### src/rtl/updi_pkg.sv
// rtl/updi_pkg.sv - shared UPDI opcode, byte and state definitions
package updi_pkg;

  // Opcode class in bits [7:5] of the instruction byte
  localparam logic [2:0] OP_LDS    = 3'b000;
  localparam logic [2:0] OP_LD     = 3'b001;
  localparam logic [2:0] OP_STS    = 3'b010;
  localparam logic [2:0] OP_ST     = 3'b011;
  localparam logic [2:0] OP_LDCS   = 3'b100;
  localparam logic [2:0] OP_REPEAT = 3'b101;
  localparam logic [2:0] OP_STCS   = 3'b110;
  localparam logic [2:0] OP_KEY    = 3'b111;

  localparam logic [7:0] SYNC_VALUE = 8'h55;
  localparam logic [7:0] ACK_VALUE  = 8'h40;

  localparam logic [3:0] CS_STATUSA = 4'h0;
  localparam logic [3:0] CS_CTRLB   = 4'h3;

  typedef enum logic [3:0] {
    HUNT_SYNC,
    GET_OPCODE,
    GET_ADDR_LO,
    GET_ADDR_HI,
    SEND_CS,
    GET_CS_DATA,
    MEM_READ,
    MEM_WAIT,
    SEND_DATA,
    SEND_ACK_ADDR,
    GET_DATA,
    MEM_WRITE,
    SEND_ACK_DATA
  } resp_state_e;

endpackage

### src/rtl/updi_cs_regfile.sv
// rtl/updi_cs_regfile.sv - 16x8 control/status registers, address 0 read-only
module updi_cs_regfile
  import updi_pkg::*;
#(
  parameter logic [7:0] STATUSA_VALUE = 8'h30
) (
  input  logic       clk,
  input  logic       rst,
  input  logic       clr,
  input  logic       we,
  input  logic [3:0] waddr,
  input  logic [7:0] wdata,
  input  logic [3:0] raddr,
  output logic [7:0] rdata
);

  logic [7:0] regs_q [16];

  // Register array; break clears everything, entry 0 is never written
  always_ff @(posedge clk) begin
    if (rst || clr) begin
      for (int i = 0; i < 16; i++) regs_q[i] <= '0;
    end else if (we && (waddr != CS_STATUSA)) begin
      regs_q[waddr] <= wdata;
    end
  end

  // Asynchronous read; STATUSA is a fixed revision value
  always_comb begin
    rdata = regs_q[raddr];
    if (raddr == CS_STATUSA) rdata = STATUSA_VALUE;
  end

endmodule

### src/rtl/updi_target_responder.sv
// rtl/updi_target_responder.sv - UPDI target: parses RX instruction stream, services CS and memory
module updi_target_responder
  import updi_pkg::*;
#(
  parameter logic [7:0] STATUSA_VALUE = 8'h30,
  parameter logic [7:0] ACK_BYTE      = ACK_VALUE
) (
  input  logic        clk,
  input  logic        rst,
  input  logic [7:0]  rx_data,
  input  logic        rx_empty,
  output logic        rx_rd_en,
  output logic [7:0]  tx_data,
  output logic        tx_wr_en,
  input  logic        tx_full,
  input  logic        break_in,
  output logic [15:0] mem_addr,
  output logic [7:0]  mem_wdata,
  output logic        mem_we,
  output logic        mem_re,
  input  logic [7:0]  mem_rdata,
  output logic        busy,
  output logic        proto_error
);

  resp_state_e state_q, state_d;
  logic [15:0] addr_q;
  logic [7:0]  data_q;
  logic [3:0]  cs_addr_q;
  logic        word_q;
  logic        store_q;
  logic [7:0]  cs_rdata;

  logic consuming, sending, pop, push;
  logic op_ld_st, op_ok;
  resp_state_e after_addr;

  assign consuming = (state_q == HUNT_SYNC) || (state_q == GET_OPCODE) ||
                     (state_q == GET_ADDR_LO) || (state_q == GET_ADDR_HI) ||
                     (state_q == GET_CS_DATA) || (state_q == GET_DATA);
  assign sending   = (state_q == SEND_CS) || (state_q == SEND_DATA) ||
                     (state_q == SEND_ACK_ADDR) || (state_q == SEND_ACK_DATA);
  // Break suppresses any pop or push in its cycle
  assign pop  = consuming && !rx_empty && !break_in;
  assign push = sending && !tx_full && !break_in;

  // LDS/STS allow byte or word address and byte data only
  assign op_ld_st = (rx_data[7:5] == OP_LDS) || (rx_data[7:5] == OP_STS);
  assign op_ok    = (rx_data[7:5] == OP_LDCS) || (rx_data[7:5] == OP_STCS) ||
                    (op_ld_st && !rx_data[3] && (rx_data[1:0] == 2'b00));
  assign after_addr = store_q ? SEND_ACK_ADDR : MEM_READ;

  // State register
  always_ff @(posedge clk) begin
    if (rst) state_q <= HUNT_SYNC;
    else     state_q <= state_d;
  end

  // Next-state logic; break wins over every other event
  always_comb begin
    state_d = state_q;
    if (break_in) begin
      state_d = HUNT_SYNC;
    end else begin
      case (state_q)
        HUNT_SYNC:     if (pop && (rx_data == SYNC_VALUE)) state_d = GET_OPCODE;
        GET_OPCODE: begin
          if (pop) begin
            if (!op_ok)                          state_d = HUNT_SYNC;
            else if (rx_data[7:5] == OP_LDCS)    state_d = SEND_CS;
            else if (rx_data[7:5] == OP_STCS)    state_d = GET_CS_DATA;
            else                                 state_d = GET_ADDR_LO;
          end
        end
        GET_ADDR_LO:   if (pop) state_d = word_q ? GET_ADDR_HI : after_addr;
        GET_ADDR_HI:   if (pop) state_d = after_addr;
        SEND_CS:       if (push) state_d = HUNT_SYNC;
        GET_CS_DATA:   if (pop) state_d = HUNT_SYNC;
        MEM_READ:      state_d = MEM_WAIT;
        MEM_WAIT:      state_d = SEND_DATA;
        SEND_DATA:     if (push) state_d = HUNT_SYNC;
        SEND_ACK_ADDR: if (push) state_d = GET_DATA;
        GET_DATA:      if (pop) state_d = MEM_WRITE;
        MEM_WRITE:     state_d = SEND_ACK_DATA;
        SEND_ACK_DATA: if (push) state_d = HUNT_SYNC;
        default:       state_d = HUNT_SYNC;
      endcase
    end
  end

  // Outputs decoded from state, latches and FIFO flags
  always_comb begin
    rx_rd_en    = pop;
    tx_wr_en    = push;
    mem_re      = (state_q == MEM_READ) && !break_in;
    mem_we      = (state_q == MEM_WRITE) && !break_in;
    proto_error = (state_q == GET_OPCODE) && pop && !op_ok;
    busy        = (state_q != HUNT_SYNC);
    case (state_q)
      SEND_CS:                      tx_data = cs_rdata;
      SEND_DATA:                    tx_data = data_q;
      SEND_ACK_ADDR, SEND_ACK_DATA: tx_data = ACK_BYTE;
      default:                      tx_data = 8'h00;
    endcase
  end

  assign mem_addr  = addr_q;
  assign mem_wdata = data_q;

  // Opcode fields, address and data latches
  always_ff @(posedge clk) begin
    if (rst) begin
      addr_q    <= '0;
      data_q    <= '0;
      cs_addr_q <= '0;
      word_q    <= 1'b0;
      store_q   <= 1'b0;
    end else begin
      if (pop && (state_q == GET_OPCODE)) begin
        cs_addr_q <= rx_data[3:0];
        word_q    <= rx_data[2];
        store_q   <= (rx_data[7:5] == OP_STS);
      end
      if (pop && (state_q == GET_ADDR_LO)) addr_q <= {8'h00, rx_data};
      if (pop && (state_q == GET_ADDR_HI)) addr_q[15:8] <= rx_data;
      if ((state_q == MEM_WAIT) && !break_in) data_q <= mem_rdata;
      if (pop && (state_q == GET_DATA)) data_q <= rx_data;
    end
  end

  updi_cs_regfile #(
    .STATUSA_VALUE(STATUSA_VALUE)
  ) u_cs_regfile (
    .clk  (clk),
    .rst  (rst),
    .clr  (break_in),
    .we   (pop && (state_q == GET_CS_DATA)),
    .waddr(cs_addr_q),
    .wdata(rx_data),
    .raddr(cs_addr_q),
    .rdata(cs_rdata)
  );

endmodule

### config.mk
export PLATFORM = ihp-sg13g2
export DESIGN_NAME = updi_target_responder
export DESIGN_NICKNAME = d
export VERILOG_FILES = /design/src/rtl/updi_pkg.sv /design/src/rtl/updi_cs_regfile.sv /design/src/rtl/updi_target_responder.sv
export SDC_FILE = /design/constraint.sdc
export NUM_CORES = 1
export LEC_CHECK = 0
export ABC_AREA = 0
export BUFFER_PORTS_ARGS = -buffer_cell sg13g2_buf_2
export CORE_MARGIN = 22
export CORE_UTILIZATION = 45
export CTS_CLUSTER_DIAMETER = 30
export DETAILED_ROUTE_END_ITERATION = 16
export GPL_TIMING_DRIVEN = 0
export SETUP_SLACK_MARGIN = 0.2
export SLEW_MARGIN = 10
export SYNTH_ARGS = -nofsm -noshare
export SYNTH_HDL_FRONTEND = slang
export SYNTH_HIERARCHICAL = 1
export SYNTH_SLANG_ARGS = --single-unit
export TNS_END_PERCENT = 100
### constraint.sdc
create_clock -name clk -period 2.8 [get_ports clk]
set_input_delay 0.56 -clock clk [delete_from_list [all_inputs] [get_ports clk]]
set_output_delay 0.56 -clock clk [all_outputs]
set_load 0.005 [all_outputs]
# ---- Yosys cells after proc, flatten, opt, wreduce, memory -nomap -nowiden
# Memory sizes are Yosys's and may differ from the RTL's. A register that Yosys moved wholly into a read port is not among the register bits.
# Cells that the tools add are included.
# Widths: inputs -> output; s select.
dict set report classes {
  n_eq_ne 24
  n_mux 30
  n_reduce_logical 47
}
# cell count
set op_table {}
lappend op_table {{$mux 4} 13}
lappend op_table {{$pmux 4 s11} 1}
lappend op_table {{$mux 8} 5}
lappend op_table {{$pmux 8 s3} 1}
lappend op_table {{$eq 4x4->1 const B} 5}
lappend op_table {{$logic_and 1x1->1} 17}
lappend op_table {{$eq 4x3->1 const B} 4}
lappend op_table {{$mux 16} 1}
lappend op_table {{$logic_or 1x1->1} 12}
lappend op_table {{$ne 2x2->1 const B} 6}
lappend op_table {{$mux 3} 3}
lappend op_table {{$eq 4x2->1 const B} 2}
lappend op_table {{$eq 8x7->1 const B} 1}
lappend op_table {{$logic_not 4->1} 2}
lappend op_table {{$reduce_and 8->1} 1}
lappend op_table {{$reduce_bool 4->1} 2}
lappend op_table {{$reduce_or 8->1} 1}
lappend op_table {{$eq 3x3->1 const B} 2}
lappend op_table {{$mux 1} 6}
lappend op_table {{$logic_not 1->1} 5}
lappend op_table {{$eq 4x1->1 const B} 1}
lappend op_table {{$ne 2x1->1 const B} 2}
lappend op_table {{$reduce_bool 2->1} 2}
lappend op_table {{$reduce_or 2->1} 2}
lappend op_table {{4 further kinds} 4}
dict set report word_totals {
  reg_bits 34
  mem_bits_rw 128
  word_cells 109
  mem_count 1
}
# name words width rd rd_ports_with_merged_regs write_ports line
set memory_table {}
lappend memory_table {u_cs_regfile.regs_q 16 8 1 1 16 updi_cs_regfile.sv:17} ;# logic [7:0] regs_q [16];

# ---- Logic depth before layout (Yosys ltp)
# Gate-level depths: netlist (run 1).
dict set report depth {
  ltp_word 15
  mapped_depth 9
  depth_no_buf 6
}

# ---- Cells and area by module
# The synthesis (run 1) kept the hierarchy.
# mod n_inst cells_per_inst area_per_inst_um2 seq_area_each_um2
set modules_own_cells {}
lappend modules_own_cells {updi_cs_regfile 1 583 11693.6 5878.7}
lappend modules_own_cells {updi_target_responder 1 239 3551.8 1616.6}

# ---- Worst setup path after synthesis (run 1)
# No wires, ideal clock.
dict set report synth_path {
  path_kind {in2reg}
  startpoint {in break_in}
  endpoint {mem u_cs_regfile.regs_q[7][5]}
  arrival_ps 1663
  required_ps 2673
  path_slack_ps 1010
  path_stages 9
  n_path_buf 3
  cell_sequence {buf_8 > or2_1 > buf_4 > nor3_1 > inv_1 > nor4_2 > buf_8 > nand2_2 > o21ai_1}
}
# item line
set synth_lines {}
lappend synth_lines {{start, declared} updi_target_responder.sv:16} ;# input logic break_in,
lappend synth_lines {{end, declared} updi_cs_regfile.sv:17}

# ---- Worst setup path after layout (run 1)
dict set report layout_path {
  startpoint {reg cs_addr_q[2]}
  endpoint {out tx_data[3]}
}
dict set report layout_between {
  elab_chain_len 3
}
# item line
set layout_rtl {}
lappend layout_rtl {{start, declared} updi_target_responder.sv:29} ;# logic [3:0] cs_addr_q;
lappend layout_rtl {{start signal, assigned} updi_target_responder.sv:120} ;# cs_addr_q <= rx_data[3:0];
lappend layout_rtl {{$logic_not 4->1} updi_cs_regfile.sv:31} ;# if (raddr == CS_STATUSA) rdata = STATUSA_VALUE;
lappend layout_rtl {{$mux 8} updi_cs_regfile.sv:31}
lappend layout_rtl {{via cs_rdata[3]} updi_target_responder.sv:32} ;# logic [7:0] cs_rdata;
lappend layout_rtl {{$pmux 8 s3} updi_target_responder.sv:99} ;# case (state_q)
lappend layout_rtl {{end, declared} updi_target_responder.sv:13} ;# output logic [7:0] tx_data,
# The timed path passes the listed nets, and every way through them passes these cells.

==> results.json, run 1 <==
{
  "syn2layout_area_growth_pct": 24.99,
  "drc": 0,
  "dr_wl_metal3_mm": 16.11,
  "core-area_sq_um": 33360,
  "diodes": 0,
  "wl_metal4_mm": 1.478,
  "layout.area.seq_sq_um": 7499,
  "grt_start_max_net_pins": 17,
  "well_tap_count": 0,
  "clock_skew_ns": 0.009545,
  "violations": "fanout limit",
  "clockBufferDepth": 3,
  "netlist_area_sq_um": 15250,
  "synth_top_area_cell": "dfrbpq_1",
  "seq_power_share": 0.531,
  "cts_tree": "built",
  "drt_iter0_markers": 315,
  "peakVddDrop_mv": 4.842,
  "dp.final_hpwl_mm": 26.59,
  "cts_sinks": 153,
  "gp_congestion": 0.4637,
  "synth_ff_type": "dfrbpq_1",
  "cap_violations": 0,
  "min_period_over_period": 0.8754,
  "synth_area_leaders": "dfrbpq_1, mux2_1, nand2_1, mux4_1, o21ai_1",
  "clk_pin_slew_ns": 0.03,
  "yosys-top-cells-count": "dfrbpq_1, nand2_1, mux2_1, o21ai_1, and2_1",
  "max_freq_ghz": 0.4080,
  "power_density_nw_per_um2": 292.5,
  "crit_required_ns": 2.24,
  "path_common_cell": "buf_2",
  "gr-max-usage-layer": "Metal2",
  "fill_cells": 1774,
  "switchingPower_mw": 0.8843,
  "root_buffer": "buf_8",
  "path_cells": "buf_8 > buf_2 > buf_2 > buf_1 > buf_2 > nand2_1 > o21ai_1 > mux2_1 > a22oi_1 > nor2_1 > buf_2",
  "end_kind": "primary output",
  "drv_fanout": 1,
  "p_int_mw": 4.689,
  "worst_hold_slack_ns": 0.2936,
  "outcome": "finished with violations",
  "nets": 1173,
  "ioPinCount": 59,
  "slew_headroom": 0.8351,
  "finalHoldViolations": 0,
  "grt_pass1_vias": 7143,
  "rows": 48,
  "grt_usage": 0.09162,
  "yosysMostFrequentCell": "dfrbpq_1",
  "cp_slowest_cell": "dfrbpq_2",
  "synth_cells": 822,
  "io_buffers": 58,
  "die_h_um": 228.1,
  "min_path_type": "flop to flop",
  "netlist-cell-type-count": 33,
  "die_x_um": 228.1,
  "synth_top_area_frac": 0.4916,
  "clkPwrFrac": 0.447,
  "metal4_usage": 0.003927,
  "slew_viol_final": 0,
  "path_class": "flop to primary output",
  "hold_buffers": 0,
  "startpoint_type": "flop",
  "period_minus_slack_ns": 2.451,
  "ys_warn_count": 4,
  "drive_above_1_share": 0.1737,
  "synth.yosys.seq_area_share": 0.4916,
  "critPathMaxStageDelay_ns": 0.23,
  "globalRoutemetal2Util": 0.2219,
  "multiInputGateArea_sq_um": 6775,
  "avgRoutedWirePerCell_um": 30.63,
  "syn_avg_cell_area_sq_um": 18.55,
  "crit_arrival_ns": 1.89,
  "gr-total-overflow": 0,
  "clk_latency_ns": 0.38,
  "dr.pass1.iters": 4,
  "start_util": 0.4571,
  "grt_pass1_wl_mm": 52.57,
  "leakagePower_nw": 1011,
  "drt_wl_total_mm": 35.44,
  "switching_share": 0.1586,
  "critPathMaxFanout": 8,
  "numCtsBuffers": 49,
  "worstMarginPinSlew_ns": 0.4135,
  "die_area_sq_um": 52010,
  "yosys_register_bits": 153,
  "avgViaCountPerCell": 5.933,
  "antenna_left": 0,
  "combPwrFrac": 0.022,
  "vias": 6865,
  "metal2_length_mm": 17.84,
  "rsz0062_at_grt": "no",
  "setup_viol": 0,
  "htreeDepth": 5,
  "fin_setup_tns_ns": 0,
  "antenna_found_initial": 0,
  "use_metal3": 0.1490
}
[power groups by stage]
stage | Combinational (mW) | Clock (mW) | Sequential [mW]
global route | 0.137 | 2.61 | 2.96
detailed placement | 0.119 | 0 | 2.99
global placement | 0.107 | 0 | 2.99
finish | 0.123 | 2.49 | 2.96
CTS | 0.120 | 2.50 | 2.96
floorplan | 0.0618 | 0 | 2.99
[stage by stage]
stage | total power [mW] | std cells | utilization | setup WS [ns] | cell area, sq um
2_1_floorplan | 3.047 | 973 | - | 1.010 | 16340
3_3_place_gp | 3.092 | 1031 | 0.5057 | 0.3898 | 16870
3_5_place_dp | 3.105 | 1082 | 0.5168 | -0.02343 | 17240
4_1_cts | 5.581 | 1139 | 0.5643 | 0.2123 | 18820
5_1_grt | 5.704 | 1157 | 0.5713 | 0.2002 | 19060
6_report | 5.574 | 1157 | 0.5713 | 0.3488 | 19060
[final timing paths]
kind	startpoint	endpoint	slack, ns	depth (start not counted)
worst max-delay path	cs_addr_q[2]	tx_data[3]	0.35	11
worst min-delay path	u_cs_regfile/regs_q[6][3]	u_cs_regfile/regs_q[6][3]	0.29	2
worst max register to register	state_q[2]	u_cs_regfile/regs_q[1][5]	0.50	12
worst min register to register	u_cs_regfile/regs_q[6][3]	u_cs_regfile/regs_q[6][3]	0.29	2
[repair_timing]
action / in CTS / in global routing
resized for setup: 11 / 10
setup endpoints to repair: 8 / 49
gates cloned: 0 / 0
setup buffers: 1 / 18
pin swaps: 1 / 9
[cells in the final DEF (no fill, tap or decap), types with 11 or more instances in the layout]
cell type | Yosys | routed
buf_8 | 21 | 60
buf_1 | 39 | 93
nor3_1 | 11 | 11
mux2_1 | 83 | 83
nand2b_1 | 15 | 15
inv_1 | 9 | 16
tiehi | 2 | 153
mux4_1 | 24 | 24
a22oi_1 | 28 | 28
a21oi_1 | 33 | 33
dfrbpq_1 | 153 | 151
and2_1 | 69 | 69
buf_16 | 0 | 16
buf_2 | 6 | 72
nand2_2 | 15 | 15
nand2_1 | 145 | 145
o21ai_1 | 71 | 71
nor2_1 | 28 | 28
[registers in the layout (all words and copies together) (netlist names)]
register             flops
state_q                  4
mem_addr                16
u_cs_regfile/regs_q    120
store_q                  1
cs_addr_q                4
mem_wdata                8
[kinds of logic after synthesis]
kind of cell,count (synthesis),share of synthesized area
flops,153,0.4916
buf+inv,81,0.06355
other cells,2,0.0009521
compound gates,137,0.08645
simple gates,342,0.1986
mux,107,0.1588
[critical path: cells and delay by family, from the launching register on]
family,cells,cell delay (ns)
buffers and inverters,6,0.80
AND/OR/NAND/NOR,2,0.18
AO/OA/AOI/OAI,2,0.17
multiplexers,1,0.15
flip-flops,1,0.23
[area by class of cell]
| type | count | share of cell area |
|---|---|---|
| tie | 153 | 0.05827 |
| sequential | 153 | 0.3935 |
| timing repair buffer | 128 | 0.06008 |
| clock buffer | 49 | 0.07893 |
| clock inverter | 7 | 0.001999 |
| multi-input combinational | 586 | 0.3555 |
| inverter | 9 | 0.002571 |
| buffer | 72 | 0.04913 |
[layer usage]
| metal | share of wire | vias to the layer above |
|---|---|---|
| Metal1 | - | 3498 |
| Metal3 | 0.45 | 197 |
| Metal5 | 0.00020 | - |
| Metal2 | 0.50 | 3168 |
| Metal4 | 0.042 | 2 |
Note: power is estimated with default switching activity, not from simulation.
==> run 2, diff against run 1 <==
- PLACE_DENSITY_LB_ADDON: default -> 0.1
==> run 2 against run 1 <==
The run still ends with fanout limit unresolved. Worst hold slack got worse by 0.0036 ns. Power fell by 0.14%. Non-clock buffer count down 7. Register-to-register slack improved by 0.05 ns. Die area is the same. Via count is 2.2% lower. Global-route usage grew 0.073 points. Final cell count decreased by 0.61%. Worst setup slack gained 0.013 ns. Combinational power hardly changed. Critical path type unchanged. Largest cell class unchanged. Largest power group unchanged. Highest routed layer is now Metal4.
==> results.json, run 2 (synthesized netlist as in run 1, its figures left out) <==
{
  "startpoint_type": "flop",
  "grt_pass1_wl_mm": 52.37,
  "total_power_mw": 5.566,
  "finalInstanceArea_sq_um": 19000,
  "crit_family": "buffers and inverters",
  "crit_buf_inv": 5,
  "largest_register_ffs": 120,
  "clk_latency_ns": 0.37,
  "violations": "fanout limit",
  "slew_viol_final": 0,
  "avgViaCountPerCell": 5.837,
  "drc": 0,
  "die_x_um": 228.1,
  "max_freq_ghz": 0.4101,
  "diodes": 0,
  "drive_above_1_share": 0.1748,
  "ioPinCount": 59,
  "rows": 48,
  "worstHoldStart": "u_cs_regfile/regs_q[4][5]",
  "io_buffers": 58,
  "crit_required_ns": 2.24,
  "cp_slowest_cell": "dfrbpq_2",
  "setup_viol": 0,
  "outcome": "finished with violations",
  "antenna_found_initial": 0,
  "finalHoldViolations": 0,
  "worst_hold_slack_ns": 0.2900,
  "dr.pass1.iters": 4,
  "clock_skew_ns": 0.008425,
  "syn2layout_area_growth_pct": 24.60,
  "crit_arrival_ns": 1.88,
  "rsz0062_at_grt": "yes",
  "grt_usage": 0.09235,
  "avgRoutedWirePerCell_um": 30.98,
  "die_h_um": 228.1,
  "core-area_sq_um": 33360,
  "drv_fanout": 1,
  "placed_area_sq_um": 17240,
  "dr_wl_metal3_mm": 16.12,
  "drt_wl_total_mm": 35.63,
  "worstMarginPinSlew_ns": 0.4604,
  "grt_pass1_vias": 6962,
  "min_period_over_period": 0.8709,
  "start_util": 0.4571,
  "power_density_nw_per_um2": 293.0,
  "grt_start_max_net_pins": 17,
  "gp_congestion": 0.4598,
  "cts_sinks": 153,
  "antenna_left": 0,
  "r2r_start": "state_q[2]",
  "metal2_length_mm": 18.53,
  "clockBufferDepth": 3,
  "final_cell_mix": "tiehi, dfrbpq_1, nand2_1, buf_1, mux2_1",
  "leakagePower_nw": 1010,
  "critPathMaxStageDelay_ns": 0.22,
  "min_path_type": "flop to flop",
  "top_register": "u_cs_regfile/regs_q",
  "cap_violations": 0,
  "cts_tree": "built",
  "crit_path_start": "cs_addr_q[1]",
  "nets": 1166,
  "final_common_cell": "tiehi",
  "place_ws_ns": -0.09573,
  "wl_metal4_um": 974,
  "path_cells": "buf_8 > buf_8 > buf_4 > nor2b_2 > buf_1 > a22oi_1 > o21ai_1 > mux2_1 > a22oi_1 > nor2_1 > buf_2",
  "dp.final_hpwl_mm": 26.78,
  "htreeDepth": 5,
  "drt_iter0_markers": 230,
  "path_class": "flop to primary output",
  "gr-total-overflow": 0,
  "root_buffer": "buf_8",
  "slew_headroom": 0.8164,
  "end_kind": "primary output",
  "fin_setup_tns_ns": 0,
  "peakVddDrop_mv": 5.843,
  "clk_pin_slew_ns": 0.02,
  "vias": 6712,
  "well_tap_count": 0,
  "numCtsBuffers": 49,
  "period_minus_slack_ns": 2.439,
  "die_area_sq_um": 52010,
  "critPathMaxFanout": 8,
  "worst_slack_ns": 0.3614
}
[run 2: cell types whose count changed in the layout (fill, tap and decap cells not counted)]
cell	before	now
buf_1	93	88
buf_8	60	58
buf_2	72	71
buf_4	7	8
nor3_1	11	10
nor3_2	2	3
nor4_1	4	3
nor4_2	10	11
[run 2: worst paths after layout]
kind / to / slack [ns] / cells after the start
max: tx_data[7] / 0.36 / 11
min: u_cs_regfile/regs_q[4][5] / 0.29 / 2
max reg2reg: u_cs_regfile/regs_q[7][5] / 0.55 / 11
min reg2reg: u_cs_regfile/regs_q[4][5] / 0.29 / 2
[run 2: final cells by class]
cell class,count,area (sq um)
sequential,153,7499
clock inverter,7,38.10
fill,1799,14360
clock buffer,49,1504
buffer,72,936.2
multi-input combinational,586,6793
tie,153,1110
inverter,9,48.99
timing repair buffer,121,1067
[run 2: timing repair]
action | in CTS | in global routing
hold buffers | 0 | 0
endpoints found under the setup margin | 8 | 40
resized for setup | 10 | 13
setup buffers | 1 | 11
pin swaps | 1 | 7
hold endpoints to repair | 0 | 0
[run 2: stage by stage]
stage / utilization / instances
global placement: 0.5057 / 1031
finish: 0.5695 / 1150
global route: 0.5695 / 1150
CTS: 0.5642 / 1139
floorplan: - / 973
detailed placement: 0.5168 / 1082
[run 2: report_power, final]
group	total [mW]	internal [mW]	switching [mW]
Clock	2.48	1.70	0.778
Sequential	2.96	2.96	0.0000281
Combinational	0.126	0.0270	0.0984
Total	5.57	4.69	0.877
[run 2: per-layer routing]
metal	part of all wire	GRT usage	vias up
Metal5	0	0	-
Metal4	0.027	0.00008538	0
Metal3	0.45	0.1537	96
Metal2	0.52	0.2231	3134
Metal1	-	-	3482
[run 2: worst reg2reg max path: cells and delay by family, from the launching register on]
| family | cells | stage delay, ns |
|---|---|---|
| and+or+nand+nor | 4 | 0.91 |
| DFF | 1 | 0.22 |
| AOI/OAI and AO/OA | 1 | 0.05 |
| buffers and inverters | 6 | 0.93 |
==> run 3, diff against run 2 <==
- CORE_UTILIZATION: 45 -> 65
==> run 3 against run 2 <==
Largest power group unchanged. Critical path type unchanged. Power fell by 0.31%. Maximum frequency fell by 4.2%. Die area fell by 25%. The run still ends with fanout limit unresolved.
==> results.json, run 3 (synthesized netlist as in run 1, its figures left out) <==
{
  "crit_path_start": "cs_addr_q[2]",
  "start_util": 0.6606,
  "core-area_sq_um": 23080,
  "clk_latency_ns": 0.38,
  "peakVddDrop_mv": 5.307,
  "drc": 0,
  "startpoint_type": "flop",
  "gr-total-overflow": 0,
  "worst_hold_slack_ns": 0.2936,
  "die_h_um": 197.2,
  "slew_headroom": 0.8212,
  "cts_tree": "built",
  "largest_register_ffs": 120,
  "nets": 1167,
  "leakagePower_nw": 400.5,
  "place_ws_ns": -0.02599,
  "drt_iter0_markers": 557,
  "worst_slack_ns": 0.2533,
  "vias": 7104,
  "top_register": "u_cs_regfile/regs_q",
  "cap_violations": 0,
  "antenna_found_initial": 0,
  "grt_pass1_vias": 7032,
  "gp_congestion": 0.5019,
  "max_freq_ghz": 0.3927,
  "slew_viol_final": 0,
  "crit_required_ns": 2.24,
  "clock_skew_ns": 0.01271,
  "clockBufferDepth": 3,
  "power_density_nw_per_um2": 292.5,
  "rrSetupSlack_ns": 0.41,
  "critPathMaxFanout": 8,
  "avgViaCountPerCell": 6.172,
  "setup_viol": 0,
  "numCtsBuffers": 49,
  "fin_setup_tns_ns": 0,
  "die_area_sq_um": 38870,
  "drt_wl_total_mm": 35.00,
  "violations": "fanout limit",
  "die_x_um": 197.2,
  "end_kind": "primary output",
  "antenna_left": 0,
  "grt_usage": 0.1206,
  "crit_end": "tx_data[6]",
  "avgRoutedWirePerCell_um": 30.41,
  "period_minus_slack_ns": 2.547,
  "cts_sinks": 153,
  "grt_pass1_wl_mm": 51.96,
  "clk_pin_slew_ns": 0.02,
  "min_path_type": "flop to flop",
  "ioPinCount": 59,
  "syn2layout_area_growth_pct": 24.43,
  "rows": 40,
  "timing.rr.end": "u_cs_regfile/regs_q[7][5]",
  "outcome": "finished with violations",
  "crit_arrival_ns": 1.99,
  "worstMarginPinSlew_ns": 0.4483,
  "diodes": 0,
  "grt_start_max_net_pins": 17,
  "r2r_start": "state_q[2]",
  "drv_fanout": 1,
  "dp.final_hpwl_mm": 25.40,
  "htreeDepth": 5,
  "finalHoldViolations": 0,
  "final_common_cell": "tiehi",
  "well_tap_count": 0,
  "root_buffer": "buf_8",
  "io_buffers": 58,
  "fill_cells": 847,
  "final_cell_mix": "tiehi, dfrbpq_1, nand2_1, buf_1, mux2_1",
  "path_class": "flop to primary output",
  "rr_worst_depth": 11,
  "dr.pass1.iters": 5,
  "drive_above_1_share": 0.1720,
  "rsz0062_at_grt": "yes",
  "min_period_over_period": 0.9095
}
-- run 3: cell types whose count changed in the layout (fill, tap and decap cells not counted) --
cell / before / now
buf_1: 88 / 90
buf_8: 58 / 57
dfrbpq_1: 151 / 152
dfrbpq_2: 2 / 1
nor2_1: 28 / 27
nor2_2: 10 / 11
nor3_1: 10 / 11
nor3_2: 3 / 2
nor4_1: 3 / 4
nor4_2: 11 / 10
-- run 3: what timing repair did --
| item | in CTS | in global routing |
|---|---|---|
| pin swaps | 1 | 10 |
| gates resized for setup | 9 | 9 |
| setup endpoints to repair | 8 | 30 |
| hold buffers | 0 | 0 |
| setup buffers | 3 | 10 |
-- run 3: worst min-delay path by stage --
| stage | depth (start not counted) | startpoint | end | slack (ns) |
|---|---|---|---|---|
| floorplan | 2 | u_cs_regfile/regs_q[3][5] | u_cs_regfile/regs_q[3][5] | 0.27 |
| finish | 2 | u_cs_regfile/regs_q[4][1] | u_cs_regfile/regs_q[4][1] | 0.29 |
| global route | 2 | u_cs_regfile/regs_q[3][4] | u_cs_regfile/regs_q[3][4] | 0.31 |
| global placement | 2 | u_cs_regfile/regs_q[2][7] | u_cs_regfile/regs_q[2][7] | 0.28 |
| CTS | 2 | u_cs_regfile/regs_q[3][5] | u_cs_regfile/regs_q[3][5] | 0.30 |
| detailed placement | 2 | u_cs_regfile/regs_q[4][3] | u_cs_regfile/regs_q[4][3] | 0.29 |
-- run 3: worst max-delay path: stages, from the launching register on --
cell and delay, ns:
dfrbpq_2 0.24, buf_8 0.13, buf_4 0.12, buf_4 0.17, nor2b_2 0.16, a22oi_1 0.07
o21ai_1 0.18, mux2_1 0.16, a21oi_1 0.12, nor4_1 0.14, buf_2 0.12
-- run 3: metal layers --
layer	up-vias	wire, um	track usage
Metal5	-	22	0
Metal4	7	2397	0.008390
Metal2	3251	17800	0.3057
Metal3	369	14780	0.1832
Metal1	3477	-	-
-- run 3: area by class of cell --
type / count / area, sq um / share of cell area
plain buffers: 72 / 936.2 / 0.04935
clock inverters: 7 / 38.10 / 0.002008
clock buffers: 49 / 1504 / 0.07928
inverters: 9 / 48.99 / 0.002582
tie cells: 153 / 1110 / 0.05853
repair buffers: 122 / 1058 / 0.05576
multi-input cells: 586 / 6779 / 0.3573
flip-flops and latches: 153 / 7497 / 0.3952
-- run 3: power by group --
group,switching (mW),internal [mW]
registers,0.0000291,2.96
logic,0.0965,0.0270
clock network,0.763,1.70
-- run 3: through the flow --
step	utilization	instances	instance area (sq um)	power (mW)
floorplan	-	973	16340	3.047
global placement	0.7309	1031	16870	3.090
detailed placement	0.7469	1082	17240	3.101
CTS	0.8160	1141	18830	5.542
global route	0.8220	1151	18970	5.672
finish	0.8220	1151	18970	5.549
